==> src/rtl/divider_speed_arbiter_if.sv <==
// Request/grant bundle between speed requesters and the shared divider arbiter.
// The arbiter takes the slave side; the requesters and the divider take the master side.
interface divider_speed_arbiter_if #(
    parameter int NUM_REQ = 4,
    parameter int SPEED_W = 20
);
    localparam int ID_W = (NUM_REQ > 1) ? $clog2(NUM_REQ) : 1;

    logic [NUM_REQ-1:0]         req;
    logic [NUM_REQ*SPEED_W-1:0] reqSpeed;
    logic [NUM_REQ-1:0]         ack;
    logic [NUM_REQ-1:0]         err;
    logic [ID_W-1:0]            grantId;
    logic                       grantValid;
    logic [SPEED_W-1:0]         divSpeed;
    logic                       divReset;
    logic                       busy;

    modport master (
        output req, reqSpeed,
        input  ack, err, grantId, grantValid, divSpeed, divReset, busy
    );

    modport slave (
        input  req, reqSpeed,
        output ack, err, grantId, grantValid, divSpeed, divReset, busy
    );
endinterface

==> src/rtl/divider_speed_arbiter.sv <==
// Round-robin owner of one programmable clock divider: load, reset strobe, dwell.
// Define DIV_ARB_CLAMP_EN to clamp nonzero requested speeds to [MIN_SPEED, MAX_SPEED].
module divider_speed_arbiter #(
    parameter int NUM_REQ       = 4,
    parameter int SPEED_W       = 20,
    parameter int HOLD_CYCLES   = 1024,
    parameter int DEFAULT_SPEED = 1000,
    parameter int MIN_SPEED     = 1,
    parameter int MAX_SPEED     = 1000000
) (
    input  logic                   inClock,
    input  logic                   reset,
    divider_speed_arbiter_if.slave bus
);
    localparam int ID_W  = (NUM_REQ > 1) ? $clog2(NUM_REQ) : 1;
    localparam int IX_W  = ID_W + 1;
    localparam int CNT_W = (HOLD_CYCLES > 1) ? $clog2(HOLD_CYCLES) : 1;

    localparam logic [CNT_W-1:0]   HOLD_LAST = CNT_W'(HOLD_CYCLES - 1);
    localparam logic [SPEED_W-1:0] SPD_RST   = SPEED_W'(DEFAULT_SPEED);
    localparam logic [SPEED_W-1:0] SPD_MIN   = SPEED_W'(MIN_SPEED);
    localparam logic [SPEED_W-1:0] SPD_MAX   = SPEED_W'(MAX_SPEED);
    localparam logic [ID_W-1:0]    ID_LAST   = ID_W'(NUM_REQ - 1);

`ifdef DIV_ARB_CLAMP_EN
    localparam bit CLAMP_EN = 1'b1;
`else
    localparam bit CLAMP_EN = 1'b0;
`endif

    typedef enum logic [1:0] {
        S_IDLE,
        S_LOAD,
        S_HOLD
    } state_t;

    state_t             state_q, state_d;
    logic [ID_W-1:0]    rr_ptr_q, rr_ptr_d;
    logic [CNT_W-1:0]   hold_cnt_q, hold_cnt_d;
    logic [NUM_REQ-1:0] ack_q, ack_d;
    logic [NUM_REQ-1:0] err_q, err_d;
    logic [ID_W-1:0]    grant_id_q, grant_id_d;
    logic               grant_valid_q, grant_valid_d;
    logic [SPEED_W-1:0] div_speed_q, div_speed_d;
    logic               div_reset_q, div_reset_d;
    logic               busy_q, busy_d;

    logic [SPEED_W-1:0] req_speed [NUM_REQ];
    logic               found;
    logic [ID_W-1:0]    winner;
    logic [ID_W-1:0]    winner_nxt;
    logic [IX_W-1:0]    idx;
    logic [SPEED_W-1:0] raw_speed;
    logic [SPEED_W-1:0] eff_speed;
    logic [NUM_REQ-1:0] winner_oh;

    always_comb begin
        for (int i = 0; i < NUM_REQ; i++) begin
            req_speed[i] = bus.reqSpeed[i*SPEED_W +: SPEED_W];
        end
    end

    // First asserted request scanning upward from rr_ptr, wrapping.
    always_comb begin
        found  = 1'b0;
        winner = '0;
        idx    = '0;
        for (int k = 0; k < NUM_REQ; k++) begin
            idx = IX_W'(rr_ptr_q) + IX_W'(k);
            if (idx >= IX_W'(NUM_REQ)) begin
                idx = idx - IX_W'(NUM_REQ);
            end
            if (!found && bus.req[idx[ID_W-1:0]]) begin
                found  = 1'b1;
                winner = idx[ID_W-1:0];
            end
        end
    end

    assign winner_nxt = (winner == ID_LAST) ? '0 : winner + 1'b1;
    assign winner_oh  = NUM_REQ'(1) << winner;

    // Zero bypasses the clamp so it is still rejected.
    always_comb begin
        raw_speed = req_speed[winner];
        eff_speed = raw_speed;
        if (CLAMP_EN && (raw_speed != '0)) begin
            if (raw_speed < SPD_MIN) begin
                eff_speed = SPD_MIN;
            end else if (raw_speed > SPD_MAX) begin
                eff_speed = SPD_MAX;
            end
        end
    end

    always_comb begin
        state_d       = state_q;
        rr_ptr_d      = rr_ptr_q;
        hold_cnt_d    = hold_cnt_q;
        ack_d         = '0;
        err_d         = '0;
        grant_id_d    = grant_id_q;
        grant_valid_d = grant_valid_q;
        div_speed_d   = div_speed_q;
        div_reset_d   = 1'b0;
        busy_d        = busy_q;

        unique case (state_q)
            S_IDLE: begin
                busy_d = 1'b0;
                if (found) begin
                    rr_ptr_d = winner_nxt;
                    if (eff_speed == '0) begin
                        err_d = winner_oh;
                    end else if (eff_speed == div_speed_q) begin
                        ack_d         = winner_oh;
                        grant_id_d    = winner;
                        grant_valid_d = 1'b1;
                    end else begin
                        ack_d         = winner_oh;
                        grant_id_d    = winner;
                        grant_valid_d = 1'b1;
                        div_speed_d   = eff_speed;
                        div_reset_d   = 1'b1;
                        busy_d        = 1'b1;
                        state_d       = S_LOAD;
                    end
                end
            end
            S_LOAD: begin
                hold_cnt_d = '0;
                busy_d     = 1'b1;
                state_d    = S_HOLD;
            end
            S_HOLD: begin
                busy_d = 1'b1;
                if (hold_cnt_q == HOLD_LAST) begin
                    busy_d  = 1'b0;
                    state_d = S_IDLE;
                end else begin
                    hold_cnt_d = hold_cnt_q + 1'b1;
                end
            end
            default: begin
                busy_d  = 1'b0;
                state_d = S_IDLE;
            end
        endcase
    end

    always_ff @(posedge inClock) begin
        if (reset) begin
            state_q       <= S_IDLE;
            rr_ptr_q      <= '0;
            hold_cnt_q    <= '0;
            ack_q         <= '0;
            err_q         <= '0;
            grant_id_q    <= '0;
            grant_valid_q <= 1'b0;
            div_speed_q   <= SPD_RST;
            div_reset_q   <= 1'b1;
            busy_q        <= 1'b0;
        end else begin
            state_q       <= state_d;
            rr_ptr_q      <= rr_ptr_d;
            hold_cnt_q    <= hold_cnt_d;
            ack_q         <= ack_d;
            err_q         <= err_d;
            grant_id_q    <= grant_id_d;
            grant_valid_q <= grant_valid_d;
            div_speed_q   <= div_speed_d;
            div_reset_q   <= div_reset_d;
            busy_q        <= busy_d;
        end
    end

    assign bus.ack        = ack_q;
    assign bus.err        = err_q;
    assign bus.grantId    = grant_id_q;
    assign bus.grantValid = grant_valid_q;
    assign bus.divSpeed   = div_speed_q;
    assign bus.divReset   = div_reset_q;
    assign bus.busy       = busy_q;
endmodule

==> src/flat_wrapper.sv <==
// flat-port wrapper written by rule: the top's interface ports become plain ports
module divider_speed_arbiter_flat 
#(
    parameter int NUM_REQ       = 4,
    parameter int SPEED_W       = 20,
    parameter int HOLD_CYCLES   = 1024,
    parameter int DEFAULT_SPEED = 1000,
    parameter int MIN_SPEED     = 1,
    parameter int MAX_SPEED     = 1000000
)
  (inClock, reset, bus_req, bus_reqSpeed, bus_ack, bus_err, bus_grantId, bus_grantValid, bus_divSpeed, bus_divReset, bus_busy);
  divider_speed_arbiter_if #(.NUM_REQ(NUM_REQ), .SPEED_W(SPEED_W)) bus_i ();
  input  logic inClock;
  input  logic reset;
  input wire logic [$bits(bus_i.req)-1:0] bus_req;
  input wire logic [$bits(bus_i.reqSpeed)-1:0] bus_reqSpeed;
  output wire logic [$bits(bus_i.ack)-1:0] bus_ack;
  output wire logic [$bits(bus_i.err)-1:0] bus_err;
  output wire logic [$bits(bus_i.grantId)-1:0] bus_grantId;
  output wire logic [$bits(bus_i.grantValid)-1:0] bus_grantValid;
  output wire logic [$bits(bus_i.divSpeed)-1:0] bus_divSpeed;
  output wire logic [$bits(bus_i.divReset)-1:0] bus_divReset;
  output wire logic [$bits(bus_i.busy)-1:0] bus_busy;
  assign bus_i.req = bus_req;
  assign bus_i.reqSpeed = bus_reqSpeed;
  assign bus_ack = bus_i.ack;
  assign bus_err = bus_i.err;
  assign bus_grantId = bus_i.grantId;
  assign bus_grantValid = bus_i.grantValid;
  assign bus_divSpeed = bus_i.divSpeed;
  assign bus_divReset = bus_i.divReset;
  assign bus_busy = bus_i.busy;
  divider_speed_arbiter #(.NUM_REQ(NUM_REQ), .SPEED_W(SPEED_W), .HOLD_CYCLES(HOLD_CYCLES), .DEFAULT_SPEED(DEFAULT_SPEED), .MIN_SPEED(MIN_SPEED), .MAX_SPEED(MAX_SPEED)) u_core (.inClock(inClock), .reset(reset), .bus(bus_i));
endmodule
==> config.mk <==
export PLATFORM = asap7
export DESIGN_NAME = divider_speed_arbiter_flat
export DESIGN_NICKNAME = d
export VERILOG_FILES = /design/src/rtl/divider_speed_arbiter_if.sv /design/src/rtl/divider_speed_arbiter.sv /design/src/flat_wrapper.sv
export SDC_FILE = /design/constraint.sdc
export NUM_CORES = 1
export LEC_CHECK = 0
export ABC_AREA = 0
export BUFFER_PORTS_ARGS = -buffer_cell BUFx2_ASAP7_75t_R
export CORE_MARGIN = 1.5
export CORE_UTILIZATION = 49
export CORNER = WC
export CTS_BUF_LIST = BUFx4_ASAP7_75t_R BUFx8_ASAP7_75t_R BUFx16f_ASAP7_75t_R
export DETAILED_ROUTE_END_ITERATION = 16
export GPL_ROUTABILITY_DRIVEN = 0
export HOLD_SLACK_MARGIN = 15.0
export PLACE_DENSITY = 0.79
export SYNTH_ARGS = -nofsm -noshare
export SYNTH_HDL_FRONTEND = slang
export SYNTH_SLANG_ARGS = --single-unit
export TNS_END_PERCENT = 50
==> constraint.sdc <==
# times in ps, capacitances in fF
create_clock -name inClock -period 651 [get_ports inClock]
set_input_delay 97.65 -clock inClock [delete_from_list [all_inputs] [get_ports inClock]]
set_output_delay 97.65 -clock inClock [all_outputs]
set_load 10 [all_outputs]
==> asap7_excerpts/config.mk <==
# Excerpt of asap7/config.mk
# A value set with ?= is a default, which the design's own settings replace.
export DONT_USE_CELLS          = *x1p*_ASAP7* *xp*_ASAP7*
export DONT_USE_CELLS          += SDF* ICG*
export IO_PLACER_H             ?= M4
export IO_PLACER_V             ?= M5
export MIN_ROUTING_LAYER       ?= M2
export MIN_CLK_ROUTING_LAYER   ?= M4
export MAX_ROUTING_LAYER       ?= M7
==> asap7_excerpts/tech.lef <==
# Excerpt of asap7/lef/asap7_tech_1x_201209.lef
LAYER M2
  TYPE ROUTING ;
  DIRECTION HORIZONTAL ;
  WIDTH 0.018 ;
  PITCH 0.045 0.036 ;
END M2
LAYER M3
  TYPE ROUTING ;
  DIRECTION VERTICAL ;
  PITCH 0.036 ;
  WIDTH 0.018 ;
END M3
LAYER M4
  TYPE ROUTING ;
  DIRECTION HORIZONTAL ;
  PITCH 0.048 ;
  WIDTH 0.024 ;
END M4
LAYER M5
  TYPE ROUTING ;
  DIRECTION VERTICAL ;
  PITCH 0.048 ;
  WIDTH 0.024 ;
END M5
LAYER M6
  TYPE ROUTING ;
  DIRECTION HORIZONTAL ;
  PITCH 0.064 ;
  WIDTH 0.032 ;
END M6
LAYER M7
  TYPE ROUTING ;
  DIRECTION VERTICAL ;
  PITCH 0.064 ;
  WIDTH 0.032 ;
  TYPE ROUTING ;
  DIRECTION VERTICAL ;
END M7
# Excerpt of asap7/lef/asap7sc7p5t_28_R_1x_220121a.lef
SITE asap7sc7p5t
  CLASS CORE ;
  SIZE 0.054 BY 0.270 ;
END asap7sc7p5t
==> asap7_excerpts/setRC.tcl <==
# Excerpt of asap7/setRC.tcl
# kohm/um and fF/um, for estimates until the routed wires are extracted.
set_layer_rc -layer M2 -resistance 4.62311E-02 -capacitance 1.84542E-01
set_layer_rc -layer M3 -resistance 3.63251E-02 -capacitance 1.53955E-01
set_layer_rc -layer M4 -resistance 2.03083E-02 -capacitance 1.89434E-01
set_layer_rc -layer M5 -resistance 1.93005E-02 -capacitance 1.71593E-01
set_layer_rc -layer M6 -resistance 1.18619E-02 -capacitance 1.76146E-01
set_layer_rc -layer M7 -resistance 1.25311E-02 -capacitance 1.47030E-01
set_wire_rc -signal -resistance 3.23151E-02 -capacitance 1.73323E-01
set_wire_rc -clock -resistance 5.13971E-02 -capacitance 1.44549E-01
==> asap7_excerpts/cells.lib <==
/* Parts of the Liberty data used for synthesis and timing (excerpt, values as in the source).
   Cells: for some kinds of gate, the type with the most instances after synthesis of the first run.
   Some cells of the worst setup path after synthesis of the first run are included. Delay tables
   are given for some arcs of that path, cut to the rows and columns near its slews and loads. Where
   several tables fit an arc's edges, the slowest sets its delay; tables that set no delay on this
   path are left out. All files have the units and conditions of the first. Everything else is left
   out. */
/* asap7/lib/NLDM/asap7sc7p5t_AO_RVT_SS_nldm_211120.lib.gz */
library (asap7sc7p5t_AO_RVT_SS_nldm_211120) {
  delay_model : table_lookup;
  capacitive_load_unit (1,ff);
  leakage_power_unit : "1pW";
  time_unit : "1ps";
  voltage_unit : "1V";
  nom_temperature : 100;
  nom_voltage : 0.63;
  operating_conditions (PVT_0P63V_100C) {
    process : 1;
    temperature : 100;
    voltage : 0.63;
  }
  lu_table_template (delay_template_7x7_x1) {
    variable_1 : input_net_transition;
    variable_2 : total_output_net_capacitance;
  }
  cell (AO211x2_ASAP7_75t_R) {
    area : 0.23328;
    pin (Y) {
      direction : output;
      function : "(A1 * A2) + (B) + (C)";
      max_capacitance : 92.16;
      timing () {
        related_pin : "B";
        timing_sense : positive_unate;
        timing_type : combinational;
        when : "(A1 * !A2 * !C)";
        cell_rise (delay_template_7x7_x1) {
          index_1 ("20, 40");
          index_2 ("1.44, 2.88");
          values ( \
            "37.3209, 43.0632", \
            "44.8937, 50.6137" \
          );
        }
      }
    }
    pin (A1) {
      direction : input;
      capacitance : 0.843544;
    }
    pin (A2) {
      direction : input;
      capacitance : 0.793978;
    }
    pin (B) {
      direction : input;
      capacitance : 0.768002;
    }
    pin (C) {
      direction : input;
      capacitance : 0.807729;
    }
  }
}
/* asap7/lib/NLDM/asap7sc7p5t_INVBUF_RVT_SS_nldm_220122.lib.gz */
library (asap7sc7p5t_INVBUF_RVT_SS_nldm_211120) {
  lu_table_template (delay_template_7x7_x1) {
    variable_1 : input_net_transition;
    variable_2 : total_output_net_capacitance;
  }
  cell (BUFx2_ASAP7_75t_R) {
    area : 0.0729;
    leakage_power () {
      value : 1885.9;
    }
    pin (Y) {
      direction : output;
      function : "A";
      max_capacitance : 92.16;
      timing () {
        related_pin : "A";
        timing_sense : positive_unate;
        timing_type : combinational;
        cell_rise (delay_template_7x7_x1) {
          index_1 ("80, 160");
          index_2 ("5.76, 11.52");
          values ( \
            "62.1418, 80.8792", \
            "76.5867, 95.437" \
          );
        }
      }
    }
    pin (A) {
      direction : input;
      capacitance : 0.5065;
    }
  }
  cell (INVx1_ASAP7_75t_R) {
    area : 0.04374;
    leakage_power () {
      value : 707.158;
    }
    pin (Y) {
      direction : output;
      function : "!A";
      max_capacitance : 46.08;
    }
    pin (A) {
      direction : input;
      capacitance : 0.578766;
    }
  }
}
/* asap7/lib/NLDM/asap7sc7p5t_OA_RVT_SS_nldm_211120.lib.gz */
library (asap7sc7p5t_OA_RVT_SS_nldm_211120) {
  lu_table_template (delay_template_7x7_x1) {
    variable_1 : input_net_transition;
    variable_2 : total_output_net_capacitance;
  }
  cell (OA211x2_ASAP7_75t_R) {
    area : 0.11664;
    leakage_power () {
      value : 2244.72;
    }
    pin (Y) {
      direction : output;
      function : "(A1 * B * C) + (A2 * B * C)";
      max_capacitance : 92.16;
    }
    pin (A1) {
      direction : input;
      capacitance : 0.452518;
    }
    pin (A2) {
      direction : input;
      capacitance : 0.481403;
    }
    pin (B) {
      direction : input;
      capacitance : 0.364942;
    }
    pin (C) {
      direction : input;
      capacitance : 0.375156;
    }
  }
  cell (OA31x2_ASAP7_75t_R) {
    area : 0.2187;
    pin (Y) {
      direction : output;
      function : "(A1 * B1) + (A2 * B1) + (A3 * B1)";
      max_capacitance : 92.16;
      timing () {
        related_pin : "A3";
        timing_sense : positive_unate;
        timing_type : combinational;
        cell_fall (delay_template_7x7_x1) {
          index_1 ("40, 80");
          index_2 ("1.44, 2.88, 5.76");
          values ( \
            "45.467, 50.8544, 59.6839", \
            "53.4242, 59.0722, 68.2665" \
          );
        }
      }
    }
    pin (A1) {
      direction : input;
      capacitance : 0.82115;
    }
    pin (A2) {
      direction : input;
      capacitance : 0.825409;
    }
    pin (A3) {
      direction : input;
      capacitance : 1.00409;
    }
    pin (B1) {
      direction : input;
      capacitance : 0.466158;
    }
  }
}
/* asap7/lib/NLDM/asap7sc7p5t_SEQ_RVT_SS_nldm_220123.lib */
library (asap7sc7p5t_SEQ_RVT_SS_nldm_220123) {
  lu_table_template (delay_template_7x7) {
    variable_1 : input_net_transition;
    variable_2 : total_output_net_capacitance;
  }
  cell (DFFHQNx1_ASAP7_75t_R) {
    area : 0.2916;
    leakage_power () {
      value : 3148.24;
    }
    pin (QN) {
      direction : output;
      function : "IQN";
      max_capacitance : 46.08;
      timing () {
        related_pin : "CLK";
        timing_sense : non_unate;
        timing_type : rising_edge;
        cell_rise (delay_template_7x7) {
          index_1 ("5, 10");
          index_2 ("2.88, 5.76");
          values ( \
            "89.0468, 110.158", \
            "90.8545, 111.962" \
          );
        }
      }
    }
    pin (CLK) {
      direction : input;
      capacitance : 0.446638;
    }
    pin (D) {
      direction : input;
      capacitance : 0.524726;
    }
    ff (IQN,IQNN) {
      clocked_on : "CLK";
      next_state : "!D";
    }
  }
}
/* asap7/lib/NLDM/asap7sc7p5t_SIMPLE_RVT_SS_nldm_211120.lib.gz */
library (asap7sc7p5t_SIMPLE_RVT_SS_nldm_211120) {
  lu_table_template (delay_template_7x7_x1) {
    variable_1 : input_net_transition;
    variable_2 : total_output_net_capacitance;
  }
  cell (NOR2x1_ASAP7_75t_R) {
    area : 0.08748;
    pin (Y) {
      direction : output;
      function : "(!A * !B)";
      max_capacitance : 46.08;
      timing () {
        related_pin : "B";
        timing_sense : negative_unate;
        timing_type : combinational;
        cell_rise (delay_template_7x7_x1) {
          index_1 ("40, 80");
          index_2 ("0.72, 1.44");
          values ( \
            "20.4932, 26.8619", \
            "25.4163, 33.7926" \
          );
        }
      }
    }
    pin (A) {
      direction : input;
      capacitance : 0.940205;
    }
    pin (B) {
      direction : input;
      capacitance : 0.955654;
    }
  }
  cell (OR5x1_ASAP7_75t_R) {
    area : 0.11664;
    pin (Y) {
      direction : output;
      function : "(A) + (B) + (C) + (D) + (E)";
      max_capacitance : 46.08;
      timing () {
        related_pin : "D";
        timing_sense : positive_unate;
        timing_type : combinational;
        cell_fall (delay_template_7x7_x1) {
          index_1 ("10, 20");
          index_2 ("1.44, 2.88");
          values ( \
            "77.7571, 88.9359", \
            "79.7066, 90.896" \
          );
        }
      }
    }
    pin (A) {
      direction : input;
      capacitance : 0.483058;
    }
    pin (B) {
      direction : input;
      capacitance : 0.434739;
    }
    pin (C) {
      direction : input;
      capacitance : 0.433194;
    }
    pin (D) {
      direction : input;
      capacitance : 0.434474;
    }
    pin (E) {
      direction : input;
      capacitance : 0.47167;
    }
  }
  cell (XNOR2x2_ASAP7_75t_R) {
    area : 0.16038;
    pin (Y) {
      direction : output;
      function : "(A * B) + (!A * !B)";
      max_capacitance : 92.16;
      timing () {
        related_pin : "B";
        timing_sense : negative_unate;
        timing_type : combinational;
        when : "!A";
        cell_fall (delay_template_7x7_x1) {
          index_1 ("20, 40");
          index_2 ("1.44, 2.88");
          values ( \
            "55.9515, 61.5495", \
            "61.3654, 66.9726" \
          );
        }
      }
    }
    pin (A) {
      direction : input;
      capacitance : 0.902191;
    }
    pin (B) {
      direction : input;
      capacitance : 0.858791;
    }
  }
}
# Word level (Yosys, flattened, before mapping)
# Index checks and enable logic that the tools add are counted.
# W data, S select, Z words.
op_classes:
  magnitude_cmp: 9
  reduce_logical: 16
  shifts: 1
  mux: 37
  n_addsub: 9
  n_bitwise: 5
  eq_ne: 10
op_table:
  columns: ["op", "n"]
  rows:
  - ["$bmux W20 S2", 1]
  - ["$mux W20", 2]
  - ["$mux W2", 13]
  - ["$eq A20 B20 Y1", 1]
  - ["$logic_not A20 Y1", 1]
  - ["$pmux W10 S2", 1]
  - ["$mux W1", 13]
  - ["$ge A3 B3 Y1 const B", 4]
  - ["$lt A2 B3 Y1 const B", 4]
  - ["$add A10 B1 Y10 const B", 1]
  - ["$eq A10 B10 Y1 const B", 1]
  - ["$mux W10", 1]
  - ["$bmux W1 S2", 4]
  - ["$reduce_and A4 Y1", 2]
  - ["$reduce_or A4 Y1", 2]
  - ["$sub A2 B1 Y2 const B", 4]
  - ["$add A2 B2 Y3 const B", 2]
  - ["$ne A2 B2 Y1 const B", 3]
  - ["$pmux W2 S3", 1]
  - ["$eq A2 B2 Y1 const B", 2]
  - ["$ne A2 B1 Y1 const B", 2]
  - ["$not A1 Y1", 4]
  - ["$reduce_and A2 Y1", 2]
  - ["$shl A1 B2 Y4 const A", 1]
  - ["11 further kinds", 15]
totals:
  word_cells: 97
  output_inout_bits: 33
  regBits: 47
  in_bits: 86

# Longest topological paths before layout
# Gate-level depths: netlist of the first run.
depth:
  depth_word: 23
  ltp_mapped: 13

# Worst setup path after synthesis of the first run
# Ideal clock, no wire load.
synth_path:
  kind: "reg2reg"
  start: "reg u_core.rr_ptr_q[0]"
  end: "reg u_core.div_speed_q[5] (netlist: u_core.bus.divSpeed[5])"
  path_slack_ps: -72.9
  synth_period_minus_slack_ps: 723.9
  setup_time_ps: 28.9
  t_required_ps: 622.1
  stages_incl_launch_ff: 13
  t_arrival_ps: 695.0
  cell_sequence: "DFFHQNx1 -> NAND2x1 -> OA211x2 -> OAI21x1 -> BUFx2 -> AND2x2 -> OA22x2 -> XNOR2x2 -> OR5x1 -> OA31x2 -> BUFx2 -> NOR2x1 -> AO211x2"
synth_between:
  elab_chain_cells: 21
synth_lines:
  columns: ["item", "line_no", "text"]
  rows:
  - ["from (decl)", "divider_speed_arbiter.sv:38", "logic [ID_W-1:0] rr_ptr_q, rr_ptr_d;"]
  - ["from (signal assigned)", "divider_speed_arbiter.sv:165", "rr_ptr_q <= rr_ptr_d;"]
  - ["parallel branches: the longest is 21 deep, another holds $add A2 B1 Y3", null, null]
  - ["to (signal assigned)", "divider_speed_arbiter.sv:171", "div_speed_q <= div_speed_d;"]
  - ["to (decl)", "divider_speed_arbiter.sv:44", "logic [SPEED_W-1:0] div_speed_q, div_speed_d;"]
# Parallel ways; which one is timed is not known. The select of a mux whose other input is x is not followed.
# A chain may end at the register's enable or synchronous reset.

# Final worst setup path of the first run
layout_path:
  start: "reg u_core.rr_ptr_q[0]"
  end: "reg u_core.busy_q (netlist: u_core.bus.busy)"
layout_between:
  elab_chain_cells: 23
layout_lines:
  columns: ["item", "line_no", "text"]
  rows:
  - ["parallel branches: the longest is 21 deep, another holds $add A2 B1 Y3", null, null]
  - ["$mux W1 (*)", "divider_speed_arbiter.sv:111", "if (found) begin"]
  - ["$pmux W1 S3 (*)", "divider_speed_arbiter.sv:108", "unique case (state_q)"]
  - ["to (signal assigned)", "divider_speed_arbiter.sv:173", "busy_q <= busy_d;"]
  - ["to (decl)", "divider_speed_arbiter.sv:46", "logic busy_q, busy_d;"]
# Every way passes the cells marked *. The select of a mux whose other input is x is not followed.

# Use of the excerpt's cells after synthesis of the first run
synth_cells_by_type:
  columns: ["cell_type", "n", "total_area_um2"]
  rows:
  - ["DFFHQNx1", 47, 13.705]
  - ["INVx1", 44, 1.925]
  - ["OA211x2", 42, 4.899]
  - ["BUFx2", 33, 2.406]
  - ["AO211x2", 30, 6.998]
  - ["NOR2x1", 21, 1.837]
  - ["XNOR2x2", 11, 1.764]
  - ["OR5x1", 6, 0.700]
  - ["OA31x2", 2, 0.437]
  - ["types not in the excerpt (20)", 183, 18.283]
  - ["all cells", 419, 52.955]

# Worst setup path after synthesis of the first run, arc by arc
# Ideal clock, no wire load.
synth_path_start:
  kind: "reg2reg"
  launch_clk_at_ps: 0.0
synth_path_arcs:
  columns: ["cell_type", "pins", "edge_in_out", "input_slew_ps", "load_fF", "cell_delay_ps"]
  rows:
  - ["DFFHQNx1", "CLK->QN", "rise->rise", 0.0, 3.29, 90.2]
  - ["NAND2x1", "A->Y", "rise->fall", 64.3, 0.89, 22.5]
  - ["OA211x2", "B->Y", "fall->fall", 20.4, 3.41, 65.8]
  - ["OAI21x1", "A2->Y", "fall->rise", 34.5, 7.46, 65.5]
  - ["BUFx2", "A->Y", "rise->rise", 116.0, 6.47, 71.0]
  - ["AND2x2", "B->Y", "rise->rise", 53.4, 0.50, 38.5]
  - ["OA22x2", "A1->Y", "rise->rise", 13.4, 1.73, 35.5]
  - ["XNOR2x2", "B->Y", "rise->fall", 21.1, 0.43, 52.3]
  - ["OR5x1", "D->Y", "fall->fall", 14.4, 2.15, 84.2]
  - ["OA31x2", "A3->Y", "fall->fall", 41.5, 3.10, 51.9]
  - ["BUFx2", "A->Y", "fall->fall", 28.8, 9.48, 57.9]
  - ["NOR2x1", "B->Y", "fall->rise", 53.5, 0.76, 22.5]
  - ["AO211x2", "B->Y", "rise->rise", 29.3, 0.52, 37.2]
synth_path_end:
  t_arrival_ps: 695.0
  t_required_ps: 622.1
  path_slack_ps: -72.9

==> flow_summary.toml, run 1 <==
[floorplanning]
rows = 38
initial_core_util_pct = 49.8
dieArea_um2 = 179
io_pins = 119
core_area_um2 = 106
die_h_um = 13.4
chipWidth_um = 13.4

[power_and_ir_drop]
p_per_area_nw_per_um2 = 6660
leakage_nw = 819
power.total_w = 0.000455
max-vdd-ir-drop_uv = 3050

[place]
numPortBuffers = 118
dp_slack_ps = -90.8
hpwl_mm = 1.09

[sta]
period_share_pct = 109
min_period_ps = 706
hold_violations = 0
setup_slack_ps = -55.5
maxSlewViolCount = 0
setup_viol = 24
slew-limit-headroom_pct = 61.1
finalClockSkew_ps = 7.70
fmax_mhz = 1420
rsz0062_at_grt = "yes"
tns_ps = -890
tightestPinTransition_ps = 124
hold_ws_ps = 58.9

[drt]
num_vias = 4548
post_drt_via_cell_ratio = 7.03
drt-total-wl_mm = 1.36
dr.pass1.iters = 3
drt_iter0_markers = 81
wire_per_inst_um = 2.11
detail-route-antenna-nets = 0
drc = 0

[cts]
cts.clk_slew.worst_paths_ps = 46
numCtsBuffers = 5
clock_latency_ps = 86
cts_tree = "done"
holdBufCountCts = 0
cts_root_buffer = "BUFx4"
clock_path_buffers = 2
cts.sinks = 47
h-tree-depth = 2

[layout]
final_common_cell = "BUFx2"
drive_above_1_share_pct = 59.2
num_antenna_cells = 0
syn2layout_area_growth_pct = 29.2
fin_nets = 656
final_util_pct = 64.3
mostFrequentLayoutCells = "BUFx2 (148), DFFHQNx1 (47), INVx1 (44), OA211x2 (43), AO211x2 (30)"

[yosys]
avgSynthCellArea_um2 = 0.126
yosys.cell_types.count = 29
syn_area_um2 = 53.0
ys_seq_area_share_pct = 25.9
synthesis.nets = 505
ys_seq_elements = 47
synthCells = 419
synth_area_leaders = "DFFHQNx1 (26%), AO211x2 (13%), OA211x2 (9.3%), AND3x1 (4.6%), BUFx2 (4.5%)"
ys_warn_count = 1
synth_area_leader_cell = "DFFHQNx1"
yosysTopAreaCellShare_pct = 25.9

[setup_path]
critPathLaunch = "u_core.rr_ptr_q[0]$_SDFFE_PP0P_"
reg2reg_depth = 13
path_class = "reg -> reg"
required_ps = 733
cp-start-kind = "register"
crit_path_end = "u_core.bus.busy$_SDFF_PP0_"
cp_max_fo = 8
r2r-start = "u_core.rr_ptr_q[0]$_SDFFE_PP0P_"
end_kind = "register"
rr_endpoint = "u_core.bus.busy$_SDFF_PP0_"
crit_arrival_ps = 789
r2r_slack_ps = -55

[grt]
grt_pass1_wl_mm = 2.13
grt_pass1_vias = 4298
overflow = 0
grtUsageTotal_pct = 9.09
grt_max_degree = 20

[status]
violations = "setup timing"
status = "finished, violations left"

[hold_path]
hold_class = "in -> reg"

[flow_run]
maxCapViolations = 0
[metrics by stage]
stage	instances	instance area, um^2
floorplan	419	53.2
global placement	620	64.9
detailed placement	620	64.9
CTS	646	68.0
global route	647	68.4
finish	647	68.4
[Yosys cell counts]
master,number
BUFx3,3
AND2x2,27
OAI22x1,2
XOR2x2,2
OA211x2,42
NAND2x1,14
XNOR2x2,11
OR5x1,6
DFFHQNx1,47
BUFx6f,1
AND3x1,28
OAI21x1,8
AO22x1,5
INVx1,44
BUFx2,33
OA31x2,2
AO21x1,22
OA22x2,4
OR2x2,7
OR3x1,15
AOI21x1,13
AOI211x1,2
NOR2x1,21
OR4x1,5
NAND3x1,1
OA21x2,20
AO211x2,30
NOR3x1,3
AOI22x1,1
[worst min path at each step]
| stage | startpoint | to | cells after the start |
|---|---|---|---|
| after detailed placement | u_core.bus.grantValid$_SDFFE_PP0P_ | u_core.bus.grantValid$_SDFFE_PP0P_ | 2 |
| after CTS | reset | u_core.hold_cnt_q[2]$_SDFFE_PP0P_ | 2 |
| final | reset | u_core.hold_cnt_q[2]$_SDFFE_PP0P_ | 2 |
| after global placement | u_core.bus.grantValid$_SDFFE_PP0P_ | u_core.bus.grantValid$_SDFFE_PP0P_ | 2 |
| after floorplan | u_core.hold_cnt_q[4]$_SDFFE_PP0P_ | u_core.hold_cnt_q[4]$_SDFFE_PP0P_ | 2 |
| after global routing | reset | u_core.hold_cnt_q[4]$_SDFFE_PP0P_ | 2 |
[routing by layer]
metal	routed length [um]	track usage, %	up-vias	part of all wire [%]
M7	0	0	-	0
M6	0	0	0	0
M5	79	3.54	0	5.8
M4	136	3.16	71	10
M3	636	18.0	304	47
M2	509	19.6	2378	37
M1	-	-	1795	-
[area by class of cell]
class | count | area [um^2]
repair buffers | 179 | 14.8
inverters | 44 | 1.92
fillers | 541 | 38.0
flip-flops and latches | 47 | 13.7
clock buffers | 5 | 0.510
clock inverters | 3 | 0.292
multi-input cells | 293 | 34.9
well taps | 76 | 2.22
[state kept, by name, indices dropped and copies added, names as in the netlist]
register               cells
u_core.rr_ptr_q            2
u_core.bus.grantValid      1
u_core.hold_cnt_q         10
u_core.bus.err             4
u_core.bus.divSpeed       20
u_core.bus.divReset        1
u_core.bus.ack             4
u_core.state_q             2
u_core.bus.grantId         2
u_core.bus.busy            1
[power by group]
group	leakage [nW]	switching, W	internal (W)
logic	675	0.000161	0.000148
clock network	13.2	0.0000236	0.0000132
registers	131	0.0000155	0.0000927
[what timing repair did]
item,in CTS,in global routing
gates resized for setup,21,8
setup buffers,10,1
pin swaps,6,8
setup endpoints to repair,31,34
gates cloned,8,0
[critical path, cell delays in order (launching register included)]
cell and delay, ps:
DFFHQNx1 104, NAND2x1 35, OA211x2 62, OAI21x1 23, BUFx6f 40, BUFx12f 32
AO211x2 45, AO22x1 43, OR5x1 83, OA31x2 43, OA31x2 58, BUFx6f 37
OR3x1 40, OA211x2 53
[cells by family after synthesis]
family | after synthesis | synth area share [%]
compound gates | 151 | 39.2
xor+xnor | 13 | 3.94
flops | 47 | 25.9
simple gates | 127 | 22.0
buf+inv | 81 | 8.95
Power figures use the tool's default switching activity.
==> run 2, diff against run 1 <==
--- a/config.mk
+++ b/config.mk
@@ -15,6 +15,7 @@
 export GPL_ROUTABILITY_DRIVEN = 0
 export HOLD_SLACK_MARGIN = 15.0
 export PLACE_DENSITY = 0.79
+export SKIP_LAST_GASP = 1
 export SYNTH_ARGS = -nofsm -noshare
 export SYNTH_HDL_FRONTEND = slang
 export SYNTH_SLANG_ARGS = --single-unit
==> flow_summary.toml, run 2 (synthesis results as in run 1) <==
[setup_path]
cp_top_family = "simple AND/OR/NAND/NOR gates"
cp.depth = 13
crit_arrival_ps = 786
reg2reg_depth = 13
path_cells = "NAND2x1 -> OA211x2 -> OAI21x1 -> BUFx6f -> BUFx12f -> AO211x2 -> AND3x1 -> OR4x1 -> OR5x1 -> OA31x2 -> BUFx6f -> OR3x1 -> OA211x2"
path_class = "reg -> reg"
crit_slowest_cell = "DFFHQNx1"
cp-start-kind = "register"
cp_max_fo = 8
required_ps = 733
end_kind = "register"
path_buf_inv = 3
cpPeakStageDelay_ps = 104

[drt]
wl_m4_um = 140
dr_wl_m3_um = 635
dr.pass1.iters = 4
wire_per_inst_um = 2.11
drt-total-wl_mm = 1.36
drt_iter0_markers = 72
num_vias = 4531
m2_length_um = 506
detail-route-antenna-nets = 0
post_drt_via_cell_ratio = 7.00
drc = 0

[place]
numPortBuffers = 118
dpl-instance-area_um2 = 64.9
numPlacedInstances = 620
hpwl_mm = 1.09

[layout]
final_common_cell = "BUFx2"
num_antenna_cells = 0
drive_above_1_share_pct = 58.8
fin_nets = 656
mostFrequentLayoutCells = "BUFx2 (151), DFFHQNx1 (47), INVx1 (44), OA211x2 (43), AO211x2 (30)"
syn2layout_area_growth_pct = 28.8
largest_reg_flops = 20
fin_cells = 647
postLayoutCellArea_um2 = 68.2

[hold_path]
hold_class = "in -> reg"
worstHoldPathCells = 2

[floorplanning]
rows = 38
die_h_um = 13.4
io_pins = 119
initial_core_util_pct = 49.8
dieArea_um2 = 179
core_area_um2 = 106
chipWidth_um = 13.4

[sta]
min_period_ps = 704
setup_viol = 28
finalClockSkew_ps = 7.52
tns_ps = -828
hold_violations = 0
fmax_mhz = 1420
maxSlewViolCount = 0
slew-limit-headroom_pct = 61.6
tightestPinTransition_ps = 123
setup_slack_ps = -52.7
rsz0062_at_grt = "yes"
period_share_pct = 108

[cts]
cts.sinks = 47
cts_tree = "done"
cts_root_buffer = "BUFx4"
clock_latency_ps = 86
clock_path_buffers = 2
h-tree-depth = 2
numCtsBuffers = 5
holdBufCountCts = 0
cts.clk_slew.worst_paths_ps = 46

[power_and_ir_drop]
max-vdd-ir-drop_uv = 3050
leakage_nw = 815
p_per_area_nw_per_um2 = 6670

[grt]
grt_pass1_wl_mm = 2.13
grt_pass1_vias = 4298
overflow = 0
grtUsageTotal_pct = 9.09
grt_max_degree = 20

[flow_run]
maxCapViolations = 0

[status]
status = "finished, violations left"
violations = "setup timing"
-- run 2: changes by cell type in the layout (fill, tap and decap cells not counted) --
cell | before | now
NOR3x1 | 2 | 3
BUFx3 | 16 | 13
AND3x1 | 27 | 28
BUFx2 | 148 | 151
AND3x2 | 1 | 0
NOR3x2 | 1 | 0
-- run 2: layer usage --
metal / share of wire, % / vias up / global-route usage (%)
M7: 0 / - / 0
M6: 0 / 0 / 0
M4: 10 / 73 / 3.16
M5: 5.9 / 0 / 3.54
M1: - / 1796 / -
M2: 37 / 2344 / 19.6
M3: 47 / 318 / 18.0
-- run 2: path summary, 6_finish.rpt --
check | from | end | slack [ps]
setup reg to reg | u_core.rr_ptr_q[0]$_SDFFE_PP0P_ | u_core.bus.busy$_SDFF_PP0_ | -53
hold / removal | reset | u_core.hold_cnt_q[2]$_SDFFE_PP0P_ | 60
hold reg to reg | u_core.bus.grantValid$_SDFFE_PP0P_ | u_core.bus.grantValid$_SDFFE_PP0P_ | 99
setup / recovery | u_core.rr_ptr_q[0]$_SDFFE_PP0P_ | u_core.bus.busy$_SDFF_PP0_ | -53
-- run 2: report_power, final --
group	switching, W	internal, W	total [W]
Combinational	0.000161	0.000148	0.000310
Sequential	0.0000155	0.0000927	0.000108
Clock	0.0000237	0.0000132	0.0000370
Total	0.000200	0.000254	0.000455
-- run 2: what timing repair did --
| action | in CTS | in global routing |
|---|---|---|
| gates resized for setup | 21 | 3 |
| endpoints found under the setup margin | 31 | 34 |
| cloned | 8 | 0 |
| setup buffers | 10 | 1 |
| pin swaps | 6 | 6 |
-- run 2: area by class of cell --
| class | count | area, um^2 |
|---|---|---|
| Clock inverter | 3 | 0.292 |
| Clock buffer | 5 | 0.510 |
| Timing Repair Buffer | 179 | 14.8 |
| Sequential cell | 47 | 13.7 |
| Multi-Input combinational cell | 293 | 34.8 |
| Inverter | 44 | 1.92 |
| Fill cell | 545 | 38.2 |
| Tap cell | 76 | 2.22 |
-- run 2: per-stage QoR --
| step | hold WS [ps] | utilization, % | worst slack, ps | power [W] |
|---|---|---|---|---|
| floorplan | 101 | - | -59.3 | 0.000347 |
| global placement | 97.6 | 61.0 | -79.2 | 0.000394 |
| detailed placement | 98.9 | 61.0 | -90.8 | 0.000397 |
| CTS | 58.3 | 63.9 | -45.6 | 0.000451 |
| global route | 58.6 | 64.1 | -69.8 | 0.000470 |
| finish | 59.5 | 64.1 | -52.7 | 0.000455 |
-- run 2: worst register-to-register path, stage delays in order, from the launching register on --
cell      delay (ps)
DFFHQNx1         104
NAND2x1           35
OA211x2           62
OAI21x1           25
BUFx6f            40
BUFx12f           33
AO211x2           46
AND3x1            29
OR4x1             58
OR5x1             82
OA31x2            55
BUFx6f            38
OR3x1             40
OA211x2           53
==> run 3, diff against run 2 <==
--- a/config.mk
+++ b/config.mk
@@ -7,14 +7,16 @@
 export LEC_CHECK = 0
 export ABC_AREA = 0
 export BUFFER_PORTS_ARGS = -buffer_cell BUFx2_ASAP7_75t_R
+export CELL_PAD_IN_SITES_DETAIL_PLACEMENT = 1
+export CELL_PAD_IN_SITES_GLOBAL_PLACEMENT = 1
 export CORE_MARGIN = 1.5
-export CORE_UTILIZATION = 49
+export CORE_UTILIZATION = 37
 export CORNER = WC
 export CTS_BUF_LIST = BUFx4_ASAP7_75t_R BUFx8_ASAP7_75t_R BUFx16f_ASAP7_75t_R
 export DETAILED_ROUTE_END_ITERATION = 16
 export GPL_ROUTABILITY_DRIVEN = 0
 export HOLD_SLACK_MARGIN = 15.0
-export PLACE_DENSITY = 0.79
+export PLACE_DENSITY_LB_ADDON = 0.1
 export SKIP_LAST_GASP = 1
 export SYNTH_ARGS = -nofsm -noshare
 export SYNTH_HDL_FRONTEND = slang
==> flow_summary.toml, run 3 (synthesis results as in run 1) <==
[setup_path]
crit_slowest_cell = "DFFHQNx1"
path_class = "reg -> reg"
cp-start-kind = "register"
rr_endpoint = "u_core.bus.divSpeed[5]$_SDFFE_PP1P_"
cp_top_family = "compound AO/OA/AOI/OAI gates"
critPathLaunch = "u_core.rr_ptr_q[0]$_SDFFE_PP0P_"
cpPeakStageDelay_ps = 102
path_buf_inv = 2
reg2reg_depth = 12
cp_max_fo = 31
r2r-start = "u_core.rr_ptr_q[0]$_SDFFE_PP0P_"
r2r_slack_ps = -43
crit_arrival_ps = 758
required_ps = 715
end_kind = "register"
path_cells = "NAND2x1 -> OA211x2 -> BUFx12f -> OA211x2 -> AO211x2 -> AND3x1 -> OR4x1 -> OR5x1 -> OA31x2 -> BUFx6f -> NOR2x1 -> AO211x2"

[sta]
slew-limit-headroom_pct = 63.3
min_period_ps = 694
period_share_pct = 107
setup_slack_ps = -43.3
rsz0062_at_grt = "yes"
hold_violations = 0
fmax_mhz = 1440
finalClockSkew_ps = 6.31
setup_viol = 22
hold_ws_ps = 62.6
maxSlewViolCount = 0
tightestPinTransition_ps = 117

[drt]
detail-route-antenna-nets = 0
drt-total-wl_mm = 1.51
num_vias = 4475
wl_m4_um = 143
m2_length_um = 634
dr_wl_m3_um = 657
drt_iter0_markers = 106
post_drt_via_cell_ratio = 6.85
drc = 0
dr.pass1.iters = 3
wire_per_inst_um = 2.32

[floorplanning]
initial_core_util_pct = 38.2
die_h_um = 15.0
chipWidth_um = 15.0
dieArea_um2 = 224
core_area_um2 = 139
rows = 43
io_pins = 119

[cts]
clock_path_buffers = 2
cts.clk_slew.worst_paths_ps = 40
numCtsBuffers = 5
cts.sinks = 47
h-tree-depth = 2
cts_root_buffer = "BUFx4"
clock_latency_ps = 85
cts_tree = "done"

[layout]
drive_above_1_share_pct = 58.2
largest_reg_flops = 20
mostFrequentLayoutCells = "BUFx2 (146), DFFHQNx1 (47), INVx1 (44), OA211x2 (42), AO211x2 (30)"
final_common_cell = "BUFx2"
syn2layout_area_growth_pct = 29.3
fin_nets = 654
num_antenna_cells = 0

[flow_run]
maxCapViolations = 0

[power_and_ir_drop]
leakage_nw = 811
p_per_area_nw_per_um2 = 6710
max-vdd-ir-drop_uv = 2080

[grt]
grtUsageTotal_pct = 8.17
grt_pass1_wl_mm = 2.34
overflow = 0
grt_max_degree = 32
grt_pass1_vias = 4392

[status]
status = "finished, violations left"
violations = "setup timing"

[hold_path]
hold_class = "in -> reg"
hp-start = "reset"
min_to = "u_core.hold_cnt_q[4]$_SDFFE_PP0P_"
worstHoldPathCells = 2

[place]
dp_slack_ps = -76.4
numPortBuffers = 118
hpwl_mm = 1.24
[run 3: cell count changes in the layout (fill, tap and decap cells not counted), sizes merged]
cell,previous run,this run
OA211,43,42
INV,47,44
OA31,2,3
OA21,21,20
[run 3: metrics by stage]
stage | setup TNS (ps) | cell area, um^2 | std cells | util (%) | power [W]
floorplan | -1154 | 53.2 | 419 | - | 0.000347
global placement | -1734 | 65.7 | 634 | 47.4 | 0.000403
detailed placement | -1816 | 65.7 | 634 | 47.4 | 0.000405
CTS | -652 | 68.5 | 653 | 49.4 | 0.000461
global route | -1278 | 68.5 | 653 | 49.4 | 0.000477
finish | -777 | 68.5 | 653 | 49.4 | 0.000459
[run 3: layer usage]
| layer | vias up | GRT usage (%) | part of all wire, % |
|---|---|---|---|
| M1 | 1788 | - | - |
| M2 | 2398 | 18.4 | 42 |
| M3 | 223 | 14.9 | 43 |
| M4 | 66 | 3.90 | 9.4 |
| M5 | 0 | 2.90 | 5.2 |
| M6 | 0 | 0 | 0 |
| M7 | - | 0 | 0 |
[run 3: worst max-delay path by stage]
stage | cells past startpoint | to | slack, ps
finish | 12 | u_core.bus.divSpeed[5]$_SDFFE_PP1P_ | -43
global route | 13 | u_core.bus.divSpeed[5]$_SDFFE_PP1P_ | -60
CTS | 12 | u_core.bus.divSpeed[5]$_SDFFE_PP1P_ | -38
detailed placement | 13 | u_core.bus.divSpeed[5]$_SDFFE_PP1P_ | -76
global placement | 13 | u_core.bus.divSpeed[2]$_SDFFE_PP0P_ | -74
floorplan | 12 | u_core.bus.busy$_SDFF_PP0_ | -59
[run 3: what timing repair did]
| action | 4_1_cts | 5_1_grt |
|---|---|---|
| hold buffers | 0 | 0 |
| setup buffers | 5 | 0 |
| gates resized for setup | 26 | 0 |
| endpoints found under the setup margin | 27 | 32 |
| pin swaps | 11 | 1 |
| gates cloned | 8 | 0 |
[run 3: layout make-up]
| cell class | instances | area (um^2) |
|---|---|---|
| multi-input cells | 292 | 34.7 |
| well taps | 86 | 2.51 |
| repair buffers | 178 | 14.8 |
| clock buffers | 6 | 0.831 |
| flip-flops and latches | 47 | 13.7 |
| fillers | 969 | 70.1 |
| inverters | 44 | 1.92 |
[run 3: where the power goes]
| group | total (W) | switching (W) | internal (W) |
|---|---|---|---|
| registers | 0.000108 | 0.0000151 | 0.0000928 |
| logic | 0.000311 | 0.000162 | 0.000148 |
| clock network | 0.0000402 | 0.0000212 | 0.0000190 |
